--- config.mk ---
export PLATFORM = ihp-sg13g2
export DESIGN_NAME = queue_2x122_ctrl_flat
export DESIGN_NICKNAME = d
export VERILOG_FILES = /design/src/rtl/queue_2x122_ctrl_if.sv /design/src/rtl/queue_2x122_ctrl.sv /design/src/flat_wrapper.sv
export SDC_FILE = /design/constraint.sdc
export NUM_CORES = 1
export LEC_CHECK = 0
export ABC_AREA = 0
export ABC_CLOCK_PERIOD_IN_PS = 1800
export BUFFER_PORTS_ARGS = -buffer_cell sg13g2_buf_2
export CAP_MARGIN = 10
export CORE_AREA = 20 20 152 155
export DETAILED_ROUTE_END_ITERATION = 10
export DIE_AREA = 0 0 172 175
export GPL_ROUTABILITY_DRIVEN = 0
export HOLD_SLACK_MARGIN = 0.02
export PLACE_DENSITY = 0.57
export SETUP_SLACK_MARGIN = 0.3
export SYNTH_ARGS = -nofsm -noshare
export SYNTH_HDL_FRONTEND = slang
export SYNTH_SLANG_ARGS = --single-unit
--- constraint.sdc ---
create_clock -name clock -period 1.8 [get_ports clock]
set_clock_uncertainty 0.05 [all_clocks]
set_input_delay 0.36 -clock clock [delete_from_list [all_inputs] [get_ports clock]]
set_output_delay 0.36 -clock clock [all_outputs]
set_load 0.005 [all_outputs]
--- src/rtl/queue_2x122_ctrl_if.sv ---
`default_nettype none
// ============================================================================
//  Module      : queue_2x122_ctrl_if
//  Description : Enqueue/dequeue handshake bundle for queue_2x122_ctrl.
//                Carries the ready/valid enqueue channel, the ready/valid
//                dequeue channel and the occupancy count.
//                  master : producer/consumer side (drives enq_valid/bits,
//                           deq_ready)
//                  slave  : queue side (drives enq_ready, deq_valid/bits,
//                           count)
//  Parameters  : WIDTH (payload bits), DEPTH (entries)
//  Revision    : 1.0 - initial release
// ============================================================================
interface queue_2x122_ctrl_if #(
    parameter int WIDTH = 122,
    parameter int DEPTH = 2
);
    localparam int CNT_W = $clog2(DEPTH + 1);

    logic             io_enq_valid;
    logic             io_enq_ready;
    logic [WIDTH-1:0] io_enq_bits;
    logic             io_deq_valid;
    logic             io_deq_ready;
    logic [WIDTH-1:0] io_deq_bits;
    logic [CNT_W-1:0] io_count;

    modport master (
        output io_enq_valid,
        output io_enq_bits,
        output io_deq_ready,
        input  io_enq_ready,
        input  io_deq_valid,
        input  io_deq_bits,
        input  io_count
    );

    modport slave (
        input  io_enq_valid,
        input  io_enq_bits,
        input  io_deq_ready,
        output io_enq_ready,
        output io_deq_valid,
        output io_deq_bits,
        output io_count
    );
endinterface
`default_nettype wire

--- src/rtl/queue_2x122_ctrl.sv ---
`default_nettype none
// ============================================================================
//  Module      : queue_2x122_ctrl
//  Description : Ready/valid FIFO control stage for the 2 x 122-bit queue
//                storage macro (ram_2x122). Owns the enqueue/dequeue
//                pointers and the full/empty tracking, writes accepted words
//                into the macro and presents the macro's combinational read
//                data as the dequeue head.
//  Ports       : clock        - sole clock, forwarded to the macro clocks
//                reset        - asynchronous active-low reset
//                io           - handshake bundle (slave modport)
//                ram_R0_*     - macro read port (addr = deq pointer)
//                ram_W0_*     - macro write port (addr = enq pointer)
//  Options     : QUEUE_FLOW_EN - when defined, an enqueue into an empty
//                queue is visible on the dequeue side in the same cycle, and
//                is consumed without touching the macro if deq_ready is high.
//  Revision    : 1.0 - initial release
// ============================================================================
module queue_2x122_ctrl #(
    parameter  int WIDTH  = 122,
    parameter  int DEPTH  = 2,
    localparam int ADDR_W = (DEPTH > 2) ? $clog2(DEPTH) : 1,
    localparam int CNT_W  = $clog2(DEPTH + 1)
) (
    input  wire logic              clock,
    input  wire logic              reset,
    queue_2x122_ctrl_if.slave      io,
    output logic [ADDR_W-1:0]      ram_R0_addr,
    output logic                   ram_R0_en,
    output logic                   ram_R0_clk,
    input  wire logic [WIDTH-1:0]  ram_R0_data,
    output logic [ADDR_W-1:0]      ram_W0_addr,
    output logic                   ram_W0_en,
    output logic                   ram_W0_clk,
    output logic [WIDTH-1:0]       ram_W0_data
);

    // Last valid pointer value; pointers wrap on an explicit compare so a
    // non-power-of-two DEPTH never visits unused addresses.
    localparam logic [ADDR_W-1:0] c_LAST_PTR  = ADDR_W'(DEPTH - 1);
    localparam logic [CNT_W-1:0]  c_DEPTH_CNT = CNT_W'(DEPTH);

    // ------------------------------------------------------------------
    // State
    // ------------------------------------------------------------------
    logic [ADDR_W-1:0] r_enq_ptr;
    logic [ADDR_W-1:0] r_deq_ptr;
    logic              r_maybe_full;

    // ------------------------------------------------------------------
    // Derived status
    // ------------------------------------------------------------------
    logic w_ptr_match;
    logic w_empty;
    logic w_full;
    logic w_enq_ready;
    logic w_deq_valid;
    logic w_do_enq;
    logic w_do_deq;
    logic [WIDTH-1:0] w_deq_bits;
    logic [CNT_W-1:0] w_count;

    assign w_ptr_match = (r_enq_ptr == r_deq_ptr);
    assign w_empty     = w_ptr_match & ~r_maybe_full;
    assign w_full      = w_ptr_match &  r_maybe_full;
    assign w_enq_ready = ~w_full;

`ifdef QUEUE_FLOW_EN
    // Flow-through: an arriving word on an empty queue is offered to the
    // consumer directly. If taken in the same cycle, the storage and the
    // pointers are left untouched, as though the word never entered.
    logic w_flow;
    assign w_flow      = w_empty & io.io_enq_valid;
    assign w_deq_valid = ~w_empty | w_flow;
    assign w_deq_bits  = w_flow ? io.io_enq_bits : ram_R0_data;
    assign w_do_enq    = io.io_enq_valid & w_enq_ready
                       & ~(w_flow & io.io_deq_ready);
    assign w_do_deq    = w_deq_valid & io.io_deq_ready & ~w_flow;
`else
    assign w_deq_valid = ~w_empty;
    assign w_deq_bits  = ram_R0_data;
    assign w_do_enq    = io.io_enq_valid & w_enq_ready;
    assign w_do_deq    = w_deq_valid & io.io_deq_ready;
`endif

    // ------------------------------------------------------------------
    // Pointer / fullness registers
    // ------------------------------------------------------------------
    always_ff @(posedge clock or negedge reset) begin
        if (!reset) begin
            r_enq_ptr    <= '0;
            r_deq_ptr    <= '0;
            r_maybe_full <= 1'b0;
        end else begin
            if (w_do_enq) begin
                r_enq_ptr <= (r_enq_ptr == c_LAST_PTR) ? '0
                                                       : r_enq_ptr + 1'b1;
            end
            if (w_do_deq) begin
                r_deq_ptr <= (r_deq_ptr == c_LAST_PTR) ? '0
                                                       : r_deq_ptr + 1'b1;
            end
            // Equal pointers are ambiguous; remember which side moved last.
            if (w_do_enq != w_do_deq) begin
                r_maybe_full <= w_do_enq;
            end
        end
    end

    // ------------------------------------------------------------------
    // Occupancy: modular pointer distance, disambiguated by maybe_full
    // when the pointers coincide.
    // ------------------------------------------------------------------
    always_comb begin
        w_count = '0;
        if (w_ptr_match) begin
            w_count = w_full ? c_DEPTH_CNT : '0;
        end else if (r_enq_ptr > r_deq_ptr) begin
            w_count = CNT_W'(r_enq_ptr) - CNT_W'(r_deq_ptr);
        end else begin
            w_count = c_DEPTH_CNT + CNT_W'(r_enq_ptr) - CNT_W'(r_deq_ptr);
        end
    end

    // ------------------------------------------------------------------
    // Handshake outputs
    // ------------------------------------------------------------------
    assign io.io_enq_ready = w_enq_ready;
    assign io.io_deq_valid = w_deq_valid;
    assign io.io_deq_bits  = w_deq_bits;
    assign io.io_count     = w_count;

    // ------------------------------------------------------------------
    // Macro ports. The read is always enabled; a read and write to the
    // same live address cannot coincide, so macro read-during-write
    // ordering never matters.
    // ------------------------------------------------------------------
    assign ram_R0_addr = r_deq_ptr;
    assign ram_R0_en   = 1'b1;
    assign ram_R0_clk  = clock;
    assign ram_W0_addr = r_enq_ptr;
    assign ram_W0_en   = w_do_enq;
    assign ram_W0_clk  = clock;
    assign ram_W0_data = io.io_enq_bits;

endmodule
`default_nettype wire

--- src/flat_wrapper.sv ---
// flat-port wrapper written by rule: the top's interface ports become plain ports
module queue_2x122_ctrl_flat 
#(
    parameter  int WIDTH  = 122,
    parameter  int DEPTH  = 2,
    localparam int ADDR_W = (DEPTH > 2) ? $clog2(DEPTH) : 1,
    localparam int CNT_W  = $clog2(DEPTH + 1)
)
  (clock, reset, ram_R0_addr, ram_R0_en, ram_R0_clk, ram_R0_data, ram_W0_addr, ram_W0_en, ram_W0_clk, ram_W0_data, io_io_enq_valid, io_io_enq_bits, io_io_deq_ready, io_io_enq_ready, io_io_deq_valid, io_io_deq_bits, io_io_count);
  queue_2x122_ctrl_if #(.WIDTH(WIDTH), .DEPTH(DEPTH)) io_i ();
  input  wire logic clock;
  input  wire logic reset;
  output logic [ADDR_W-1:0] ram_R0_addr;
  output logic ram_R0_en;
  output logic ram_R0_clk;
  input  wire logic [WIDTH-1:0] ram_R0_data;
  output logic [ADDR_W-1:0] ram_W0_addr;
  output logic ram_W0_en;
  output logic ram_W0_clk;
  output logic [WIDTH-1:0] ram_W0_data;
  input wire logic [$bits(io_i.io_enq_valid)-1:0] io_io_enq_valid;
  input wire logic [$bits(io_i.io_enq_bits)-1:0] io_io_enq_bits;
  input wire logic [$bits(io_i.io_deq_ready)-1:0] io_io_deq_ready;
  output wire logic [$bits(io_i.io_enq_ready)-1:0] io_io_enq_ready;
  output wire logic [$bits(io_i.io_deq_valid)-1:0] io_io_deq_valid;
  output wire logic [$bits(io_i.io_deq_bits)-1:0] io_io_deq_bits;
  output wire logic [$bits(io_i.io_count)-1:0] io_io_count;
  assign io_i.io_enq_valid = io_io_enq_valid;
  assign io_i.io_enq_bits = io_io_enq_bits;
  assign io_i.io_deq_ready = io_io_deq_ready;
  assign io_io_enq_ready = io_i.io_enq_ready;
  assign io_io_deq_valid = io_i.io_deq_valid;
  assign io_io_deq_bits = io_i.io_deq_bits;
  assign io_io_count = io_i.io_count;
  queue_2x122_ctrl #(.WIDTH(WIDTH), .DEPTH(DEPTH)) u_core (.clock(clock), .reset(reset), .io(io_i), .ram_R0_addr(ram_R0_addr), .ram_R0_en(ram_R0_en), .ram_R0_clk(ram_R0_clk), .ram_R0_data(ram_R0_data), .ram_W0_addr(ram_W0_addr), .ram_W0_en(ram_W0_en), .ram_W0_clk(ram_W0_clk), .ram_W0_data(ram_W0_data));
endmodule
# Word level (Yosys, flattened, before mapping)
# Cells that the tools add are included.
[word_totals]
in_bits = 248
elab_cells = 23
latch_bits = 0
output_inout_bits = 254
rom_bits = 0
ram_bits = 0
n_memories = 0
regBits = 3
[op_classes]
shifts = 0
n_reduce_logical = 0
div = 0
mux = 5
eq_ne = 2
add_sub_neg = 5
multipliers = 0
bitwise_logic = 7
n_lt_le_gt_ge = 1
[ops]
columns = ["cell", "count"]
rows = [
  ["$mux 2", 3],
  ["$and 1x1->1", 4],
  ["$not 1->1", 3],
  ["$add 1x1->1 const B", 2],
  ["$add 2x1->2 const A", 1],
  ["$mux 1", 2],
  ["$sub 1x1->2", 1],
  ["$sub 2x1->2", 1],
  ["$eq 1x1->1", 1],
  ["$gt 1x1->1", 1],
  ["$ne 1x1->1", 1],
]

# Depth between registers and ports, before layout
# Gate-level depths: netlist of the first run.
[logic_depth]
depth_word = 5
depth_mapped = 4
ltp_nobuf = 4

==> summary.md, run 1 <==
| Metric | Value |
|---|---|
| Post-route DRC | `0` |
| Initial antenna violation count | `0` |
| CTS tree | `done` |
| Post-synthesis sequential area ratio | `6.95%` |
| Die ar. | `30100 um2` |
| Layout cell share with drive strength beyond 1 | `40.5%` |
| Static Leak | `1050 nW` |
| Crit path max-delay family | `buffers and inverters` |
| Mapped Area | `2120 um2` |
| Clock Latency Late Sink | `0.21 ns` |
| Slew Limit Fails | `0` |
| Vias/cell | `14.4` |
| Tap Count | `0` |
| DRT iter0 DRCs | `25` |
| NumNets Final | `291` |
| Worst-case clock buffer depth | `2` |
| Setup TNS | `0 ns` |
| Place WS | `0.432 ns` |
| Starting Density | `12.2%` |
| Cell mode on critical path | `buf_16` |
| Synthesized Nets | `519` |
| Ys Warns | `1` |
| Worst slew margin | `92.5%` |
| Antenna-violating nets left | `0` |
| Layout area overhead | `-71.9%` |
| Total CTS buffers | `3` |
| R2R depth | `4` |
| CP Depth | `3` |
| Clk slew on worst S/H paths | `0.03 ns` |
| Crit. End Element | `output pin` |
| Seq cells post-synth | `3` |
| Ant. Diodes | `0` |
| Die extent in y | `175 um` |
| Worst Setup Start Kind | `clock port` |
| Hold Violations, Final | `0` |
| First-pass GRT wire length | `6860 um` |
| WL/cell | `135 um` |
| WL final | `5680 um` |
| Placed cell count | `36` |
| CP Buf/Inv Count | `3` |
| Chip width | `172 um` |
| Vias | `606` |
| Port Buf Inserts | `12` |
| Max-fanout violation count | `0` |
| Crit Path Max Fanout | `3` |
| Final setup viols | `0` |
| GRT Overall Usage | `2.33%` |
| Mean Syn Cell Area | `7.81 um2` |
| Slowest stage delay, CP | `0.07 ns` |
| Global route overflow | `0` |
| Mapped Cells | `271` |
| Root buf cell | `buf_4` |
| Hold buffers post-CTS | `0` |
| Hold slack | `0.270 ns` |
| Worst R2R Setup Slack | `0.95 ns` |
| Final worst setup slack | `0.298 ns` |
| Critical path class | `clk -> out` |
| VDD IR-drop max | `0.00258 V` |
| Vias in the first global route | `705` |
| Critical Path AT | `1.09 ns` |
| Core Area | `17400 um2` |
| Largest net degree at the start of global routing | `6` |
| H-tree Lvls | `1` |
| Io pins | `502` |
| Max Cap Violations | `0` |
| Hold Path Depth | `2` |
| FILL cells | `1373` |
| Unrepaired setup endpoints after global routing | `yes` |
| Hold Crit Class | `in -> reg` |
| Data required time of the critical path | `1.39 ns` |
| Cell Rows | `35` |
| Fin cells | `42` |
| Worst path slowest cell | `buf_16` |
| Pwr dens | `1150 nW/um2` |
| Slew @ Worst Pin | `0.187 ns` |
| Pwr Total | `0.000686 W` |
| Status | `completed` |
| DRT Pass-1 Iters | `3` |
| Critical path cell sequence | `buf_16 -> buf_16 -> buf_8` |
| Yosys cell types | `13` |
## what timing repair did
action	in CTS	in global routing
setup buffers	2	0
resized for setup	6	0
cloned	0	0
endpoints found under the setup margin	2	2
## kinds of logic (layout without fill, tap and decap cells)
group | count (synthesis) | after routing | synth area share [%]
xor+xnor | 1 | 1 | 0.686
other cells | 1 | 1 | 0.343
simple gates | 8 | 8 | 3.34
buf+inv | 253 | 24 | 86.4
flops | 3 | 3 | 6.95
compound gates | 5 | 5 | 2.31
## cells in the final DEF (no fill, tap or decap), drive strengths merged
cell type and count:
buf 18, inv 6, nand2 3, o21ai 3
dfrbpq 3, a22oi 2, nand3 2, xnor2 1
nor2b 1, and2 1, nand3b 1, tiehi 1
## power breakdown
group | internal (W) | total (W) | switching (W)
Clock | 0.000295 | 0.000364 | 0.0000684
Combinational | 0.0000820 | 0.000167 | 0.0000850
Sequential | 0.000133 | 0.000155 | 0.0000221
Total | 0.000509 | 0.000686 | 0.000176
## area by class of cell
| cell class | instances | area, um2 | area share [%] |
|---|---|---|---|
| inverter | 6 | 34.5 | 5.79 |
| multi-input combinational | 14 | 134 | 22.6 |
| tie | 1 | 7.26 | 1.22 |
| clock buffer | 8 | 181 | 30.5 |
| timing repair buffer | 10 | 90.7 | 15.2 |
| sequential | 3 | 147 | 24.7 |
## worst paths after layout
path / start / endpoint
setup / recovery: clock / ram_W0_clk
hold / removal: io_io_deq_ready / u_core.r_maybe_full$_DFFE_PN0P_
setup reg to reg: u_core.ram_R0_addr$_DFFE_PN0P_ / u_core.r_maybe_full$_DFFE_PN0P_
hold reg to reg: u_core.ram_R0_addr$_DFFE_PN0P_ / u_core.ram_R0_addr$_DFFE_PN0P_
max in group asynchronous: reset / u_core.r_maybe_full$_DFFE_PN0P_
min in group asynchronous: reset / u_core.ram_W0_addr$_DFFE_PN0P_
## flip-flops by register name, indices dropped and copies added, names as in the netlist
name                 count
u_core.r_maybe_full      1
u_core.ram_R0_addr       1
u_core.ram_W0_addr       1
## per-layer routing
layer / GRT usage, % / wire [um] / vias up / part of all wire, %
Metal1: - / - / 113 / -
Metal2: 2.26 / 1520 / 349 / 27
Metal3: 4.05 / 2720 / 132 / 48
Metal4: 2.59 / 1190 / 12 / 21
Metal5: 0.419 / 250 / - / 4.4
## cells in the mapped netlist (all sizes together)
master | n | area share [%]
inv | 6 | 1.6
buf | 247 | 85
xnor2 | 1 | 0.69
tiehi | 1 | 0.34
and2 | 1 | 0.43
a22oi | 2 | 1.0
nand3 | 2 | 0.86
nand2 | 3 | 1.0
o21ai | 3 | 1.3
nor2b | 1 | 0.43
dfrbpq | 3 | 6.9
nand3b | 1 | 0.60
## through the flow
step | instance area [um2] | util [%]
2_1_floorplan | 2120 | -
3_3_place_gp | 432 | 2.48
3_5_place_dp | 432 | 2.48
4_1_cts | 595 | 3.42
5_1_grt | 595 | 3.42
6_report | 595 | 3.42
No activity file was read; power rests on OpenSTA's default activity.
==> run 2, diff against run 1 <==
--- a/config.mk
+++ b/config.mk
@@ -6,15 +6,15 @@
 export NUM_CORES = 1
 export LEC_CHECK = 0
 export ABC_AREA = 0
-export ABC_CLOCK_PERIOD_IN_PS = 1800
+export ABC_CLOCK_PERIOD_IN_PS = 1300
 export BUFFER_PORTS_ARGS = -buffer_cell sg13g2_buf_2
 export CAP_MARGIN = 10
-export CORE_AREA = 20 20 152 155
+export CORE_AREA = 20 20 151 154
 export DETAILED_ROUTE_END_ITERATION = 10
-export DIE_AREA = 0 0 172 175
+export DIE_AREA = 0 0 171 174
 export GPL_ROUTABILITY_DRIVEN = 0
 export HOLD_SLACK_MARGIN = 0.02
-export PLACE_DENSITY = 0.57
+export PLACE_DENSITY = 0.6
 export SETUP_SLACK_MARGIN = 0.3
 export SYNTH_ARGS = -nofsm -noshare
 export SYNTH_HDL_FRONTEND = slang
==> constraint.sdc (replaced) <==
create_clock -name clock -period 1.3 [get_ports clock]
set_clock_uncertainty 0.05 [all_clocks]
set_input_delay 0.26 -clock clock [delete_from_list [all_inputs] [get_ports clock]]
set_output_delay 0.26 -clock clock [all_outputs]
set_load 0.005 [all_outputs]
==> summary.md, run 2 (synthesis gave the netlist of run 1 again) <==
| Metric | Value |
|---|---|
| Status | `completed` |
| Placed instance area | `432 um2` |
| Hpwl dp | `5170 um` |
| Slowest stage delay, CP | `0.07 ns` |
| Ant. Diodes | `0` |
| First-pass GRT wire length | `7600 um` |
| Layout area overhead | `-70.0%` |
| Clk pwr share | `47.7%` |
| Port Buf Inserts | `12` |
| Total CTS buffers | `3` |
| H-tree Lvls | `1` |
| Hold Violations, Final | `0` |
| Metal4 WL post-DR | `1110 um` |
| Cell mode on critical path | `buf_16` |
| Net Sw Power | `0.000275 W` |
| Combinational power share | `30.6%` |
| Layout cell share with drive strength beyond 1 | `44.7%` |
| R2R Path Start | `u_core.ram_R0_addr$_DFFE_PN0P_` |
| Vias | `635` |
| Die extent in y | `174 um` |
| Pwr dens | `1580 nW/um2` |
| Setup TNS | `0 ns` |
| Wl on Metal2 | `1790 um` |
| NumNets Final | `296` |
| Worst-case clock buffer depth | `2` |
| Most frequent cells in the layout | `10 x buf_2, 8 x buf_1, 4 x inv_1, 3 x o21ai_1, 3 x dfrbpq_2` |
| VDD IR-drop max | `0.00159 V` |
| Chip width | `171 um` |
| Crit path max-delay family | `buffers and inverters` |
| Max Cap Violations | `0` |
| Clock Latency Late Sink | `0.18 ns` |
| WL/cell | `137 um` |
| Crit Path Max Fanout | `3` |
| Register share of total power | `21.7%` |
| Worst path slowest cell | `buf_16` |
| Antenna-violating nets left | `0` |
| Vias/cell | `13.5` |
| Hold Crit Class | `in -> async` |
| Fin area | `635 um2` |
| Static Leak | `1000 nW` |
| Die ar. | `29800 um2` |
| Final setup viols | `0` |
| Starting Density | `12.6%` |
| Vias in the first global route | `713` |
| CTS tree | `done` |
| Unrepaired setup endpoints after global routing | `yes` |
| Io pins | `502` |
| Critical Path AT | `0.84 ns` |
| Slew @ Worst Pin | `0.136 ns` |
| CP Buf/Inv Count | `3` |
| Commonest non-fill, non-tap cell in the layout | `buf_2` |
| Slew Limit Fails | `0` |
| Worst Setup Start Kind | `clock port` |
| Initial antenna violation count | `0` |
| Crit. End Element | `output pin` |
| Data required time of the critical path | `0.99 ns` |
| Post-route DRC | `0` |
| Max-fanout violation count | `0` |
| Tap Count | `0` |
| WL final | `6440 um` |
| Root buf cell | `buf_4` |
| Core Area | `16800 um2` |
| Hold buffers post-CTS | `0` |
| Worst slew margin | `94.6%` |
| Clk slew on worst S/H paths | `0.03 ns` |
| GRT Overall Usage | `2.59%` |
| Critical path cell sequence | `buf_16 -> buf_16 -> buf_8` |
| CP startpoint | `clock` |
| Pint | `0.000725 W` |
| Critical path class | `clk -> out` |
| Worst R2R Setup Slack | `0.49 ns` |
| WL Metal3 | `3540 um` |
| Switch share | `27.5%` |
| Largest net degree at the start of global routing | `6` |
| Global route overflow | `0` |
| DRT Pass-1 Iters | `4` |
| Cell Rows | `34` |
| DRT iter0 DRCs | `66` |
[run 2: layout make-up]
type                            count  area (um2)
Tie cell                            1        7.26
Multi-Input combinational cell     14         138
Clock buffer                        7         167
Fill cell                        1330       16100
Sequential cell                     3         152
Timing Repair Buffer               16         134
Inverter                            6        36.3
[run 2: path summary, 6_finish.rpt]
path                                                   end  cells past startpoint
max                                             ram_R0_clk                      3
min                        u_core.r_maybe_full$_DFFE_PN0P_                      1
max reg2reg                u_core.r_maybe_full$_DFFE_PN0P_                      5
min reg2reg                u_core.r_maybe_full$_DFFE_PN0P_                      2
max in group asynchronous   u_core.ram_R0_addr$_DFFE_PN0P_                      1
min in group clock         u_core.r_maybe_full$_DFFE_PN0P_                      2
[run 2: worst reg2reg max path, stage delays in order, from the launching register on]
cell      delay, ns
dfrbpq_2       0.19
xnor2_1        0.14
inv_2          0.06
o21ai_1        0.13
buf_1          0.10
a22oi_1        0.07
[run 2: power groups by stage]
stage | combinational [W] | clock [W] | sequential, W
after detailed placement | 0.000234 | 0.0000409 | 0.000218
after global routing | 0.000336 | 0.000499 | 0.000219
after global placement | 0.000230 | 0.0000409 | 0.000212
final | 0.000306 | 0.000478 | 0.000218
after floorplan | 0.000287 | 0.0000289 | 0.000210
after CTS | 0.000302 | 0.000483 | 0.000213
[run 2: metrics by stage]
step           util, %  total power [W]  std cells  hold WS [ns]  worst slack [ns]
2_1_floorplan        -         0.000525        271         0.263             0.285
3_3_place_gp      2.57         0.000484         36         0.263             0.282
3_5_place_dp      2.57         0.000492         36         0.263             0.275
4_1_cts           3.73         0.000998         46         0.208             0.142
5_1_grt           3.78          0.00105         47         0.208             0.139
6_report          3.78          0.00100         47         0.216             0.145
[run 2: metal layers]
metal   vias up  part of all wire [%]  global-route usage [%]
Metal5        -                     0                       0
Metal1      122                     -                       -
Metal2      387                    28                    2.70
Metal3      126                    55                    5.18
Metal4        0                    17                    2.44
[run 2: what timing repair did]
| item | CTS | global route |
|---|---|---|
| setup buffers | 6 | 1 |
| pin swaps | 1 | 2 |
| endpoints found under the setup margin | 7 | 6 |
| gates resized for setup | 10 | 1 |
